### src/rtl/elevator_pkg.sv
// Shared types and floor helpers for the elevator scheduler and its display controller.
// Pure declarations: no logic, no latency, no flow control.
package elevator_pkg;

    localparam int NUM_FLOORS = 8;
    localparam int FLOOR_W    = 3;

    typedef enum logic [1:0] {
        IDLE        = 2'b00,
        MOVING_UP   = 2'b01,
        MOVING_DOWN = 2'b10,
        DOOR_OPEN   = 2'b11
    } state_t;

    // Bits strictly above floor f.
    function automatic logic [NUM_FLOORS-1:0] above_mask(input logic [FLOOR_W-1:0] f);
        return {{(NUM_FLOORS-1){1'b1}}, 1'b0} << f;
    endfunction

    // Bits strictly below floor f.
    function automatic logic [NUM_FLOORS-1:0] below_mask(input logic [FLOOR_W-1:0] f);
        return ~({NUM_FLOORS{1'b1}} << f);
    endfunction

    function automatic logic [NUM_FLOORS-1:0] floor_onehot(input logic [FLOOR_W-1:0] f);
        return {{(NUM_FLOORS-1){1'b0}}, 1'b1} << f;
    endfunction

endpackage

### src/rtl/tick_timer.sv
// Tick-enabled counter: done pulses on the tick that brings the count to limit, then wraps to 0.
// done is combinational from tick/clear; clear has priority and suppresses done.
module tick_timer #(
    parameter int CNT_WIDTH = 8
) (
    input  logic                 clk,
    input  logic                 rst_n,
    input  logic                 tick,
    input  logic                 clear,
    input  logic [CNT_WIDTH-1:0] limit,
    output logic                 done
);

    localparam logic [CNT_WIDTH-1:0] ONE = CNT_WIDTH'(1);

    logic [CNT_WIDTH-1:0] cnt;
    logic                 hit;

    assign hit  = (cnt + ONE) >= limit;
    assign done = tick && hit && !clear;

    always_ff @(posedge clk or negedge rst_n) begin
        if (!rst_n) begin
            cnt <= '0;
        end else if (clear) begin
            cnt <= '0;
        end else if (tick) begin
            cnt <= hit ? '0 : cnt + ONE;
        end
    end

endmodule

### src/rtl/elevator_scheduler.sv
// SCAN-ordered 8-floor elevator scheduler; req reaches destination two clk edges later, all outputs registered.
// No backpressure: calls are latched every clk and held until served at an open door.
module elevator_scheduler
    import elevator_pkg::*;
#(
    parameter int TRAVEL_TICKS = 16,
    parameter int DOOR_TICKS   = 8,
    parameter int CNT_WIDTH    = 8
) (
    input  logic                  clk,
    input  logic                  rst_n,
    input  logic                  tick,
    input  logic [NUM_FLOORS-1:0] req,
    output logic [1:0]            sim_state,
    output logic [NUM_FLOORS-1:0] destination,
    output logic [FLOOR_W-1:0]    current_floor,
    output logic                  door_open
);

    localparam logic [CNT_WIDTH-1:0] TRAVEL_LIM = CNT_WIDTH'(TRAVEL_TICKS);
    localparam logic [CNT_WIDTH-1:0] DOOR_LIM   = CNT_WIDTH'(DOOR_TICKS);
    localparam logic [FLOOR_W-1:0]   TOP_FLOOR  = FLOOR_W'(NUM_FLOORS - 1);
    localparam logic [FLOOR_W-1:0]   FLOOR_ONE  = FLOOR_W'(1);

    state_t                  state, state_nxt;
    logic [FLOOR_W-1:0]      floor_nxt;
    logic                    dir_up, dir_nxt;
    logic [NUM_FLOORS-1:0]   pend, clr;
    logic                    above, below, here;
    logic                    timer_clear, timer_done;
    logic [CNT_WIDTH-1:0]    timer_limit;

    assign above = |(pend & above_mask(current_floor));
    assign below = |(pend & below_mask(current_floor));
    assign here  = pend[current_floor];

    tick_timer #(
        .CNT_WIDTH (CNT_WIDTH)
    ) u_timer (
        .clk   (clk),
        .rst_n (rst_n),
        .tick  (tick),
        .clear (timer_clear),
        .limit (timer_limit),
        .done  (timer_done)
    );

    always_ff @(posedge clk or negedge rst_n) begin
        if (!rst_n) begin
            state         <= IDLE;
            current_floor <= '0;
            dir_up        <= 1'b1;
            pend          <= '0;
            destination   <= '0;
        end else begin
            state         <= state_nxt;
            current_floor <= floor_nxt;
            dir_up        <= dir_nxt;
            pend          <= (pend | req) & ~clr;
            destination   <= pend;
        end
    end

    always_comb begin
        state_nxt = state;
        floor_nxt = current_floor;
        dir_nxt   = dir_up;
        case (state)
            IDLE: begin
                if (here) begin
                    state_nxt = DOOR_OPEN;
                end else if (above) begin
                    state_nxt = MOVING_UP;
                    dir_nxt   = 1'b1;
                end else if (below) begin
                    state_nxt = MOVING_DOWN;
                    dir_nxt   = 1'b0;
                end
            end
            MOVING_UP: begin
                if (timer_done && current_floor != TOP_FLOOR) begin
                    floor_nxt = current_floor + FLOOR_ONE;
                    if (pend[floor_nxt]) state_nxt = DOOR_OPEN;
                end
            end
            MOVING_DOWN: begin
                if (timer_done && current_floor != '0) begin
                    floor_nxt = current_floor - FLOOR_ONE;
                    if (pend[floor_nxt]) state_nxt = DOOR_OPEN;
                end
            end
            DOOR_OPEN: begin
                if (timer_done) begin
                    // Keep the current sweep direction while it still has work.
                    if (dir_up && above) begin
                        state_nxt = MOVING_UP;
                    end else if (!dir_up && below) begin
                        state_nxt = MOVING_DOWN;
                    end else if (above) begin
                        state_nxt = MOVING_UP;
                        dir_nxt   = 1'b1;
                    end else if (below) begin
                        state_nxt = MOVING_DOWN;
                        dir_nxt   = 1'b0;
                    end else begin
                        state_nxt = IDLE;
                    end
                end
            end
            default: state_nxt = IDLE;
        endcase
    end

    always_comb begin
        sim_state   = state;
        door_open   = (state == DOOR_OPEN);
        clr         = (state == DOOR_OPEN) ? floor_onehot(current_floor) : '0;
        // A repeat call at the open floor holds the door.
        timer_clear = (state == IDLE) || ((state == DOOR_OPEN) && req[current_floor]);
        timer_limit = (state == DOOR_OPEN) ? DOOR_LIM : TRAVEL_LIM;
    end

    a_no_overrun_top: assert property (@(posedge clk) disable iff (!rst_n)
        !(state == MOVING_UP && current_floor == TOP_FLOOR));
    a_no_overrun_bottom: assert property (@(posedge clk) disable iff (!rst_n)
        !(state == MOVING_DOWN && current_floor == '0));

endmodule

### config.mk
export PLATFORM = ihp-sg13g2
export DESIGN_NAME = elevator_scheduler
export DESIGN_NICKNAME = d
export VERILOG_FILES = /design/src/rtl/elevator_pkg.sv /design/src/rtl/tick_timer.sv /design/src/rtl/elevator_scheduler.sv
export SDC_FILE = /design/constraint.sdc
export NUM_CORES = 1
export LEC_CHECK = 0
export BUFFER_PORTS_ARGS = -buffer_cell sg13g2_buf_1
export CORE_ASPECT_RATIO = 0.7
export CORE_MARGIN = 17
export CORE_UTILIZATION = 40
export CTS_BUF_LIST = sg13g2_buf_4
export CTS_CLUSTER_SIZE = 7
export DETAILED_ROUTE_END_ITERATION = 7
export PLACE_DENSITY = 0.65
export SLEW_MARGIN = 20
export SYNTH_ARGS = -nofsm -noshare
export SYNTH_HDL_FRONTEND = slang
export SYNTH_SLANG_ARGS = --single-unit
### constraint.sdc
create_clock -name clk -period 3.1 [get_ports clk]
set_input_delay 0.62 -clock clk [delete_from_list [all_inputs] [get_ports clk]]
set_output_delay 0.62 -clock clk [all_outputs]
set_load 0.1 [all_outputs]
==> results by stage, run 1 <==
Status:
- The flow ran to the end, and the final reports show no timing, DRC or antenna violations.

Pwr:
- The analysis attributes to cell leakage a power of 274.9 nW.
- The maximum vdd ir drop is 2.712 mV.
- The ratio of total power to cell area is 409.6 mW/mm2.
- The overall power of the completed layout is 1.344 mW.

Synthesis:
- The post-synthesis area per instance is 16.18 um2.
- In the synthesized netlist the dominant register cell turns out to be sg13g2_dfrbpq_1.
- Synthesis produced a netlist whose cell count is 193.
- The share of the yosys chip area belonging to registers is 0.4080.
- The biggest area contributor in the post-synthesis netlist is sg13g2_dfrbpq_1.
- The synthesis warning total is 1.
- Sorting the synthesized cells by area gives the leading types as sg13g2_dfrbpq_1 41%, sg13g2_a21oi_1 5.5%, sg13g2_mux4_1 4.9%.
- The post-synthesis instance area is 0.003123 mm2.
- The distinct cell type count after synthesis is 35.
- The flip-flop and latch count after synthesis is 26.
- The share of the synthesized area in the top cell type is 0.4080.
- The synthesized net count is 204.

Clocking:
- The maximum root-to-sink buffer count is 2.
- The post-CTS setup buffer count is 0.
- The hold buffer count at cts is 0.
- TritonCTS built the clock tree.
- Counting every sink on the clock net gives 26.
- After clock tree synthesis, the clock-pin slew on the worst setup and hold paths is 0.05 ns.
- The later-pin clock latency in the skew report is 0.20 ns.
- Once the clock tree was built, the resizer swapped 0 gates to a different size.
- Buffers inserted during clock tree synthesis total 5.
- The root buffer cell is sg13g2_buf_4.
- The H-tree was split into 2 levels.

Detailed routing:
- The number of DRC markers in iteration 0 is 109.
- The routed wirelength normalized by instance count is 25.23 um.
- Dividing the detail-routed via count by the number of cells gives 6.517.
- The total DRC errors in the routed layout is 0.
- The number of routed nets with antenna violations is 0.
- The routed layout has 1,499 vias.
- The length of routed Metal3 wiring is 2.907 mm.
- After detailed routing, the total wire length is 5.803 mm.
- The first detailed-routing pass took 4 iterations.
- The detailed router put a total of 2.737 mm of wire on Metal2.
- In the detailed route, the total length drawn on Metal4 is 158 um.

Floorplan:
- In this run the core area contains 19 standard-cell rows.
- The number of top-level pins is 25.
- For this configuration, the core starts out at a cell density of 0.4136.
- The core region is 0.007550 mm2.
- The floorplan step defined a die boundary enclosing 0.01507 mm2.
- The number of tap cells inserted is 0.
- The die is 107.9 um tall.
- The die extent in x is 139.6 um.

STA:
- The summed negative setup slack over all endpoints is 0 ns.
- In this run the tightest slew margin relative to its limit is 0.8313.
- The worst path needs 1.703 ns of the cycle, external delays included.
- Setup repair after global routing left no endpoint under its margin.
- The number of max-fanout violations in the final report came to 0.
- The final hold violation count was 0.
- Dividing the final minimum period by the clock period gives 0.5494.
- The final count of negative-setup-slack endpoints is 0.
- Static timing analysis puts the maximum clock frequency at 0.5871 GHz.
- Between clock sinks in the finished design, the worst skew comes to 0.004920 ns.
- The slew at the pin with the worst max-slew slack is 0.4229 ns.
- The count of final max-slew check failures was 0.
- Hold is met by 0.2849 ns.

Final layout:
- The multi-input combinational cells in the finished layout cover a total of 0.001573 mm2.
- The final non-filler cell total is 230.
- The area used by sequential logic in the layout is 0.001274 mm2.
- The count of antenna diodes in the layout is 0.
- Fill cells in the final layout number 485.
- Measured on the finished design, the core utilization comes to 0.4345.
- The number of nets in the finished design is 241.
- The layout overhead on the synthesized area is 5.055%.
- In the final layout, the share of cells above drive strength 1 is 0.04783.

Worst setup path:
- Data arrives at the worst endpoint at 1.78 ns.
- The class of the most critical setup path is reg -> reg.
- The required arrival time at the worst endpoint is 3.18 ns.
- Counting stages on the worst path, the most repeated cell is sg13g2_buf_1.
- The maximum single-stage delay on the critical path is 0.26 ns.
- The sort of element at the start of the critical path is a register.
- The critical-path maximum fanout is 8.
- The library cell contributing the largest single delay on the critical path is sg13g2_dfrbpq_1.
- The endpoint type of the worst setup path is a register.
- The critical path goes through buf_1 > buf_1 > buf_1 > nand3_1 > and4_1 > a22oi_1 > or3_1 > o21ai_1 > a22oi_1.

GRT:
- The global router's overall resource usage is 0.05751.
- The global-route wire length before repair is 9.583 mm.
- The number of global-route vias before repair is 1,562.
- The initial antenna violation count is 0.
- For this run the aggregate overflow at the end of global routing stands at 0.
- Entering global routing, the biggest net connects 9 pins.

Place:
- The placed cell count is 223.
- The detailed placer's ending HPWL is 4.481 mm.
- The routability congestion estimate is 0.4486.
- The number of buffers inserted by port buffering is 24.

Worst hold path:
- The path class of the tightest hold or removal check is reg -> reg.

Flow run:
- Max-cap violations in this run came to 0.
[flip-flops by register name, indices dropped and copies added, names as in the netlist]
| signal | cells |
|---|---|
| current_floor | 3 |
| pend | 8 |
| dir_up | 1 |
| sim_state | 2 |
| u_timer.cnt | 4 |
| destination | 8 |
[logic make-up after synthesis]
group	synth area share
simple gates	0.2139
compound gates	0.1963
flops	0.4080
buf+inv	0.08833
mux	0.08426
xor+xnor	0.009298
[where the power goes]
part | internal [mW] | switching, mW | total [mW]
registers | 0.540 | 0.0582 | 0.598
logic | 0.205 | 0.402 | 0.607
clock network | 0.0617 | 0.0760 | 0.138
total | 0.807 | 0.536 | 1.34
[cells in the final DEF, fill, tap and decap left out, types with 2 or more instances in the layout]
master / count
sg13g2_and3_1: 2
sg13g2_buf_4: 5
sg13g2_xnor2_1: 2
sg13g2_buf_1: 39
sg13g2_nor3_1: 4
sg13g2_or2_1: 2
sg13g2_a22oi_1: 11
sg13g2_nand2_1: 15
sg13g2_or3_1: 2
sg13g2_inv_1: 13
sg13g2_nand2b_1: 2
sg13g2_nand3_1: 8
sg13g2_nor2_1: 19
sg13g2_nand4_1: 4
sg13g2_nor2b_1: 6
sg13g2_a21oi_1: 19
sg13g2_o21ai_1: 15
sg13g2_dfrbpq_1: 26
sg13g2_a221oi_1: 3
sg13g2_and2_1: 4
sg13g2_a21o_1: 10
sg13g2_mux4_1: 4
sg13g2_mux2_1: 5
[cell usage after synthesis (3+ instances only)]
cell type	count
sg13g2_a221oi_1	3
sg13g2_nand2_1	15
sg13g2_dfrbpq_1	26
sg13g2_nor2b_1	6
sg13g2_and2_1	4
sg13g2_inv_1	11
sg13g2_o21ai_1	15
sg13g2_a21oi_1	19
sg13g2_a21o_1	10
sg13g2_nand4_1	4
sg13g2_nor3_1	4
sg13g2_nor2_1	19
sg13g2_mux4_1	4
sg13g2_mux2_1	5
sg13g2_nand3_1	8
sg13g2_buf_8	3
sg13g2_a22oi_1	11
[per-layer routing]
layer | vias up | part of all wire | track usage
Metal1 | 788 | - | -
Metal2 | 679 | 0.47 | 0.1366
Metal3 | 32 | 0.50 | 0.09888
Metal4 | 0 | 0.027 | 0
Metal5 | - | 0 | 0
[critical path: cells and delay by family, from the launching register on]
family / cells / cell delay (ns)
AOI/OAI and AO/OA: 3 / 0.31
buffers and inverters: 3 / 0.61
DFF: 1 / 0.26
and+or+nand+nor: 3 / 0.40
[cell type report]
class / instances / share of cell area
Clock buffer: 5 / 0.02212
Inverter: 12 / 0.02046
Clock inverter: 2 / 0.003319
Multi-Input combinational cell: 146 / 0.4795
Timing Repair Buffer: 39 / 0.08628
Sequential cell: 26 / 0.3883
[final timing paths]
path	startpoint	end	slack [ns]	cells past startpoint
hold reg to reg	pend[7]	destination[7]	0.28	0
setup / recovery	current_floor[1]	sim_state[0]	1.40	9
min in group asynchronous	rst_n	current_floor[2]	0.68	1
setup reg to reg	current_floor[1]	sim_state[0]	1.40	9
hold / removal	pend[7]	destination[7]	0.28	0
max in group asynchronous	rst_n	destination[5]	1.91	3
[through the flow]
step,worst slack [ns],area [um2]
after floorplan,1.445,3123
after global placement,1.479,3197
after detailed placement,1.443,3197
after CTS,1.415,3280
after global routing,1.238,3280
final,1.397,3280
Note: power is estimated with default switching activity, not from simulation.
==> run 2, diff against run 1 <==
--- a/config.mk
+++ b/config.mk
@@ -12,7 +12,7 @@
 export CTS_BUF_LIST = sg13g2_buf_4
 export CTS_CLUSTER_SIZE = 7
 export DETAILED_ROUTE_END_ITERATION = 7
-export PLACE_DENSITY = 0.65
+export PLACE_DENSITY = 0.67
 export SLEW_MARGIN = 20
 export SYNTH_ARGS = -nofsm -noshare
 export SYNTH_HDL_FRONTEND = slang
==> constraint.sdc (replaced) <==
create_clock -name clk -period 1.5 [get_ports clk]
set_input_delay 0.3 -clock clk [delete_from_list [all_inputs] [get_ports clk]]
set_output_delay 0.3 -clock clk [all_outputs]
set_load 0.1 [all_outputs]
==> run 2 against run 1 <==
- clock power rose by 110%
- flip-flop and latch count is the same
- global-route usage grew 0.089 points
- routed wire length increased by 3.6%
- die area stayed put
- worst setup slack lost 1.3 ns
- critical path depth decreased by 7
- final area is 1.0% higher
- core utilization grew 0.43 points
- largest cell class unchanged
- critical path type is now reg -> out
- register-to-register slack lost 1.2 ns
- sequential power up 110%
- power up 110%
==> results by stage, run 2 (synthesis gave the netlist of run 1 again) <==
STA:
- The count of final max-slew check failures came to 0 (unchanged).
- The final hold violation count is 0 (unchanged).
- Setup repair after global routing left no endpoint under its margin.
- The summed negative setup slack over all endpoints is 0 ns (unchanged).
- The final count of negative-setup-slack endpoints is 0 (unchanged).
- Based on the critical path, the design can be clocked at up to 0.7379 GHz.
- The slew at the pin with the worst max-slew slack is 0.4225 ns (-0.0004048 ns).
- The final critical path time including I/O delays and setup is 1.355 ns.
- The post-route clock skew was 0.006574 ns (+0.001654 ns).
- In the finished design, the share of the clock period the worst path needs comes to 0.9034.
- The worst max-slew margin expressed relative to the limit is 0.8315 (about the same).
- The number of max-fanout violations in the final report is 0 (unchanged).

Clocking:
- The CTS buffer count is 5 (unchanged).
- In this run the clock root is driven by a sg13g2_buf_4.
- The later-pin clock latency in the skew report is 0.20 ns (about the same).
- The post-CTS setup buffer count was 0 (unchanged).
- The number of cells upsized or downsized after cts is 0 (unchanged).
- The hold buffer count at cts is 0 (unchanged).
- The CTS sink count was 26 (unchanged).
- The maximum root-to-sink buffer count was 2 (unchanged).
- The number of H-tree levels is 2 (unchanged).
- The clock-pin slew on the worst setup and hold paths came to 0.05 ns (about the same).
- The CTS tree is built.

Pwr:
- The ratio of total power to cell area is 848.7 mW/mm2 (+110%).
- The maximum vdd ir drop is 4.492 mV (+66%).
- The leakage power was 280.9 nW (+2.2%).

Detailed routing:
- The number of iterations in the first detailed-routing pass is 4 (unchanged).
- The length of routed Metal3 wiring was 3.035 mm (+4.4%).
- The routed wirelength normalized by instance count is 25.91 um (+2.7%).
- The final wirelength came to 6.011 mm (+3.6%).
- The number of routed nets with antenna violations is 0 (unchanged).
- The vias after detailed routing was 1,475 (-1.6%).
- The mean number of vias per cell is 6.358 (-2.4%).
- The number of DRC markers in iteration 0 is 124 (+14%).
- The total routed wire length on the Metal2 layer was 2.907 mm (+6.2%).
- The total DRC errors in the routed layout is 0 (unchanged).
- The Metal4 wirelength from detailed routing was 68 um (-57%).

Final layout:
- The final non-filler cell total came to 232 (+0.87%).
- The largest registers in the layout are destination x8, pend x8, u_timer.cnt x4.
- The total non-filler cell area in the finished layout came to 0.003313 mm2 (+1.0%).
- Leaving out fill and tap cells, the most frequent cell in the layout is sg13g2_buf_1.
- The area growth from synthesis to layout is 6.101%.
- The number of nets in the finished design was 242 (+0.41%).
- In the layout the commonest cells are 35 x sg13g2_buf_1, 23 x sg13g2_dfrbpq_1, 19 x sg13g2_nor2_1, 19 x sg13g2_a21oi_1.
- The count of antenna diodes in the layout is 0 (unchanged).
- The fraction of final layout cells with drive strength greater than 1 is 0.08190 (+0.03407).

GRT:
- The number of global-route vias before repair was 1,530 (-2.0%).
- The global router's overall resource usage is 0.05840 (+0.0008932).
- The initial antenna violation count is 0 (unchanged).
- The remaining global-route overflow is 0 (unchanged).
- The global-route wire length before repair was 9.626 mm (+0.45%).
- The largest net degree at the start of global routing is 9 (unchanged).

Worst hold path:
- The cell depth of the worst min-delay path is 3 (+3).
- The path type of the worst min-delay path is in -> reg.

Place:
- The number of buffers inserted by port buffering is 24 (unchanged).
- The instance area after placement was 0.003224 mm2 (+0.85%).
- The detailed placer's ending HPWL is 4.666 mm (+4.1%).
- The routability congestion estimate is 0.4421 (-1.4%).
- The placed cell count is 224 (+0.45%).

Floorplan:
- The area of the die is 0.01507 mm2 (unchanged).
- The die extent in x is 139.6 um (unchanged).
- The number of tap cells inserted came to 0 (unchanged).
- The starting utilization of the core area is 0.4136 (unchanged).
- The height of the die is 107.9 um (unchanged).
- The number of top-level pins is 25 (unchanged).
- The site row count is 19 (unchanged).
- The core outline area is 0.007550 mm2 (unchanged).

Worst setup path:
- The arrival time of the worst setup path is 1.06 ns (-0.72 ns).
- The maximum single-stage delay on the critical path is 0.38 ns (+0.12 ns).
- The worst setup path is of the reg -> out kind.
- The depth of the critical timing path with buffers and inverters included was 2 (-7).
- The worst setup path is launched from a register.
- The critical path's most frequent cell is sg13g2_buf_1.
- The library cell contributing the largest single delay on the critical path is sg13g2_buf_1.
- The number of cell instances on the worst register-to-register path was 7 (-2).
- STA classifies the critical path endpoint as an output port.
- The required arrival time at the worst endpoint is 1.20 ns (-1.98 ns).
- Traced cell by cell, the critical path runs through buf_1 > buf_1.
- On the critical path the largest part of the delay comes from buffers and inverters.
- The number of buffers and inverters on the critical path is 2 (-1).
- The critical-path maximum fanout is 8 (unchanged).

Status:
- The flow ran to the end, and the final reports show no timing, DRC or antenna violations.

Flow run:
- The max-cap check violation count came to 0 (unchanged).
==> run 2: worst reg2reg max path, stage by stage, from the launching register on <==
cell and delay [ns]:
sg13g2_dfrbpq_2 0.25, sg13g2_buf_1 0.13, sg13g2_mux4_1 0.24, sg13g2_mux2_2 0.16, sg13g2_a21oi_1 0.08, sg13g2_o21ai_1 0.08
sg13g2_mux2_1 0.15, sg13g2_nand4_1 0.08
==> run 2: metal layers <==
metal   vias to the layer above  share of wire  track usage
Metal5                        -              0            0
Metal4                        0          0.011            0
Metal3                       20           0.50       0.1012
Metal2                      660           0.48       0.1376
Metal1                      795              -            -
==> run 2: power breakdown <==
group | internal, mW | switching, mW
Combinational | 0.442 | 0.814
Clock | 0.130 | 0.158
Sequential | 1.12 | 0.146
==> run 2: path summary, 6_finish.rpt <==
check / from / endpoint / slack, ns
worst max-delay path: current_floor[0] / current_floor[0] / 0.14
worst min-delay path: req[7] / pend[7] / 0.28
worst max register to register: current_floor[1] / dir_up / 0.20
worst min register to register: pend[7] / destination[7] / 0.29
max in group asynchronous: rst_n / u_timer.cnt[0] / 0.81
min in group asynchronous: rst_n / pend[0] / 0.35
==> run 2: metrics by stage <==
stage	total power [mW]	setup WS [ns]	hold slack, ns	utilization
after global placement	2.524	0.2425	0.2647	0.4271
after floorplan	2.386	0.04187	0.2380	-
final	2.812	0.1449	0.2842	0.4388
after global routing	2.964	0.07005	0.2877	0.4388
after CTS	2.818	0.1406	0.2787	0.4388
after detailed placement	2.530	0.2152	0.2795	0.4271
==> run 2: cell type report <==
| type | instances | area [um2] |
|---|---|---|
| repair buffers | 40 | 304.8 |
| inverters | 12 | 67.13 |
| fillers | 455 | 4237 |
| clock buffers | 5 | 72.58 |
| multi-input cells | 146 | 1573 |
| flip-flops and latches | 26 | 1279 |
| clock inverters | 3 | 16.33 |
==> run 3, diff against run 2 <==
--- a/config.mk
+++ b/config.mk
@@ -5,14 +5,15 @@
 export SDC_FILE = /design/constraint.sdc
 export NUM_CORES = 1
 export LEC_CHECK = 0
-export BUFFER_PORTS_ARGS = -buffer_cell sg13g2_buf_1
+export BUFFER_PORTS_ARGS = -buffer_cell sg13g2_buf_2
+export CAP_MARGIN = 0
 export CORE_ASPECT_RATIO = 0.7
 export CORE_MARGIN = 17
-export CORE_UTILIZATION = 40
+export CORE_UTILIZATION = 50
 export CTS_BUF_LIST = sg13g2_buf_4
 export CTS_CLUSTER_SIZE = 7
 export DETAILED_ROUTE_END_ITERATION = 7
-export PLACE_DENSITY = 0.67
+export PLACE_DENSITY = 0.8
 export SLEW_MARGIN = 20
 export SYNTH_ARGS = -nofsm -noshare
 export SYNTH_HDL_FRONTEND = slang
==> run 3 against run 2 <==
- via count is 2.2% higher
- final cell count grew 0.43%
- final area is 1.2% higher
- die area decreased by 15%
- flip-flop and latch count did not move
==> results by stage, run 3 (synthesis gave the netlist of run 1 again) <==
Status:
- The run finished with clean final reports.

Pwr:
- The portion of total power attributed to combinational logic is 0.457 (+0.010).
- The ratio of total power to cell area is 848.9 mW/mm2 (about the same).
- The part of the power in registers is 0.443 (-0.008).
- The leakage power is 161.9 nW (-42%).
- The maximum vdd ir drop is 7.044 mV (+57%).
- The clock group share of total power is 0.100 (-0.002).
- The switching power of the nets is 1.131 mW (+1.2%).
- The internal power summed over all cells is 1.715 mW (+1.3%).
- The switching power as a share of total power is 0.3973 (about the same).

GRT:
- The initial antenna violation count is 0 (unchanged).
- The number of global-route vias before repair came to 1,571 (+2.7%).
- The global router's overall resource usage is 0.06706 (+0.008659).
- The largest net degree at the start of global routing is 9 (unchanged).
- The global-route wire length before repair came to 9.525 mm (-1.0%).
- The remaining global-route overflow is 0 (unchanged).

Clocking:
- The CTS buffer count is 5 (unchanged).
- The root buffer cell is sg13g2_buf_4.
- The post-CTS setup buffer count is 0 (unchanged).
- The CTS sink count was 26 (unchanged).
- The number of H-tree levels came to 2 (unchanged).
- The CTS tree is built.
- The number of cells upsized or downsized after cts is 0 (unchanged).
- The hold buffer count at cts is 0 (unchanged).
- The maximum root-to-sink buffer count came to 2 (unchanged).
- The later-pin clock latency in the skew report came to 0.21 ns (about the same).
- The clock-pin slew on the worst setup and hold paths is 0.06 ns (about the same).

Worst setup path:
- The required arrival time at the worst endpoint is 1.58 ns (+0.38 ns).
- The critical-path maximum fanout came to 8 (unchanged).
- The slowest stage of the critical path belongs to the cell sg13g2_mux4_1.
- The most numerous cell type found on the critical path is sg13g2_buf_1.
- The class of the most critical setup path is reg -> reg.
- The sort of element at the start of the critical path is a register.
- The arrival time of the worst setup path is 1.43 ns (+0.37 ns).
- The maximum single-stage delay on the critical path was 0.25 ns (-0.13 ns).
- The endpoint type of the worst setup path is a register.
- Walking the worst path, the cells encountered are buf_1 > buf_1 > mux4_1 > a21oi_1 > o21ai_1 > a21o_1 > a22oi_1.

Final layout:
- The commonest non-fill, non-tap cell in the layout is sg13g2_buf_2.
- The fraction of final layout cells with drive strength greater than 1 is 0.1674 (+0.08549).
- The count of antenna diodes in the layout is 0 (unchanged).
- The number of nets in the finished design is 244 (+0.83%).
- The library cells used most frequently in the layout, excluding fill and tap cells, are 25 x sg13g2_buf_2, 23 x sg13g2_dfrbpq_1, 19 x sg13g2_nor2_1, 19 x sg13g2_a21oi_1, 17 x sg13g2_buf_1.
- The layout overhead on the synthesized area is 7.379%.
- The largest registers in the layout are destination x8, pend x8, u_timer.cnt x4.

STA:
- The number of max-fanout violations in the final report is 0 (unchanged).
- The post-route clock skew is 0.01028 ns (+0.003707 ns).
- Setup repair after global routing left no endpoint under its margin.
- The summed negative setup slack over all endpoints came to 0 ns (unchanged).
- The worst hold-check slack was 0.2764 ns (-0.007778 ns).
- The final count of negative-setup-slack endpoints is 0 (unchanged).
- The highest clock rate was 0.7411 GHz (+0.43%).
- The slew at the pin with the worst max-slew slack is 0.2531 ns (-0.1694 ns).
- The final hold violation count is 0 (unchanged).
- The count of final max-slew check failures is 0 (unchanged).
- The final cycle utilization of the critical path is 0.8996 (-0.003845).
- The final critical path time including I/O delays and setup came to 1.349 ns (-0.005767 ns).
- The worst max-slew margin expressed relative to the limit is 0.8991 (+0.06758).

Detailed routing:
- The total DRC errors in the routed layout is 0 (unchanged).
- The routed wirelength normalized by instance count is 24.97 um (-3.6%).
- The vias after detailed routing is 1,508 (+2.2%).
- The number of DRC markers in iteration 0 is 88 (-29%).
- The final wirelength is 5.819 mm (-3.2%).
- The number of iterations in the first detailed-routing pass came to 4 (unchanged).
- The number of routed nets with antenna violations is 0 (unchanged).
- The mean number of vias per cell is 6.472 (+1.8%).

Place:
- The number of buffers inserted by port buffering is 24 (unchanged).
- The detailed placer's ending HPWL is 4.568 mm (-2.1%).
- The routability congestion estimate is 0.4820 (+9.0%).

Floorplan:
- The number of top-level pins is 25 (unchanged).
- The site row count is 16 (-3).
- The starting utilization of the core area came to 0.5488 (+0.1352).
- The area of the die is 0.01286 mm2 (-15%).
- The die extent in x is 128.5 um (-8.0%).
- The core outline area came to 0.005690 mm2 (-25%).
- The number of tap cells inserted came to 0 (unchanged).
- The height of the die was 100.1 um (-7.2%).

Worst hold path:
- The path type of the worst min-delay path is in -> reg.

Flow run:
- The max-cap check violation count is 0 (unchanged).
## run 3: cell count changes in the layout (fill, tap and decap cells not counted)
cell / before / now
sg13g2_buf_4: 6 / 5
sg13g2_buf_2: 4 / 25
sg13g2_inv_1: 14 / 13
sg13g2_buf_1: 35 / 17
## run 3: power groups by stage
stage          clock network (mW)  logic [mW]  registers (mW)
2_1_floorplan                   0       0.860            1.53
3_3_place_gp                    0        1.28            1.26
3_5_place_dp                    0        1.29            1.27
4_1_cts                     0.295        1.30            1.25
5_1_grt                     0.321        1.40            1.28
6_report                    0.285        1.30            1.26
## run 3: path summary, 6_finish.rpt
path | start | cells past startpoint | end | slack (ns)
worst min register to register | pend[6] | 0 | destination[6] | 0.30
worst max register to register | current_floor[1] | 7 | sim_state[1] | 0.15
worst min-delay path | req[7] | 3 | pend[7] | 0.28
worst max-delay path | current_floor[1] | 7 | sim_state[1] | 0.15
min in group asynchronous | rst_n | 1 | pend[0] | 0.31
max in group asynchronous | rst_n | 2 | pend[6] | 0.87
## run 3: cell type report
cell class | count | area (um2)
Timing Repair Buffer | 42 | 350.2
Fill cell | 310 | 2337
Clock buffer | 5 | 72.58
Sequential cell | 26 | 1279
Clock inverter | 2 | 10.89
Multi-Input combinational cell | 146 | 1573
Inverter | 12 | 67.13
## run 3: metal layers
metal   global-route usage  vias up  share of wire  wire length [um]
Metal5                   0        -              0                 0
Metal1                   -      795              -                 -
Metal4            0.001899        0          0.013                78
Metal2              0.1512      695           0.48              2818
Metal3              0.1192       18           0.50              2922
## run 3: critical path: cells and delay by family (launching register included)
family	cells	cell delay, ns
muxes	1	0.25
DFF	1	0.24
AOI/OAI and AO/OA	4	0.38
buffers and inverters	2	0.35
## run 3: stage by stage
stage	total power, mW	utilization	cell area [um2]	setup WS [ns]	cells
finish	2.846	0.5893	3353	0.1506	233
global route	3.001	0.5893	3353	0.06611	233
CTS	2.849	0.5893	3353	0.1712	233
detailed placement	2.563	0.5746	3270	0.2028	226
global placement	2.545	0.5746	3270	0.2496	226
floorplan	2.386	-	3128	0.04187	193
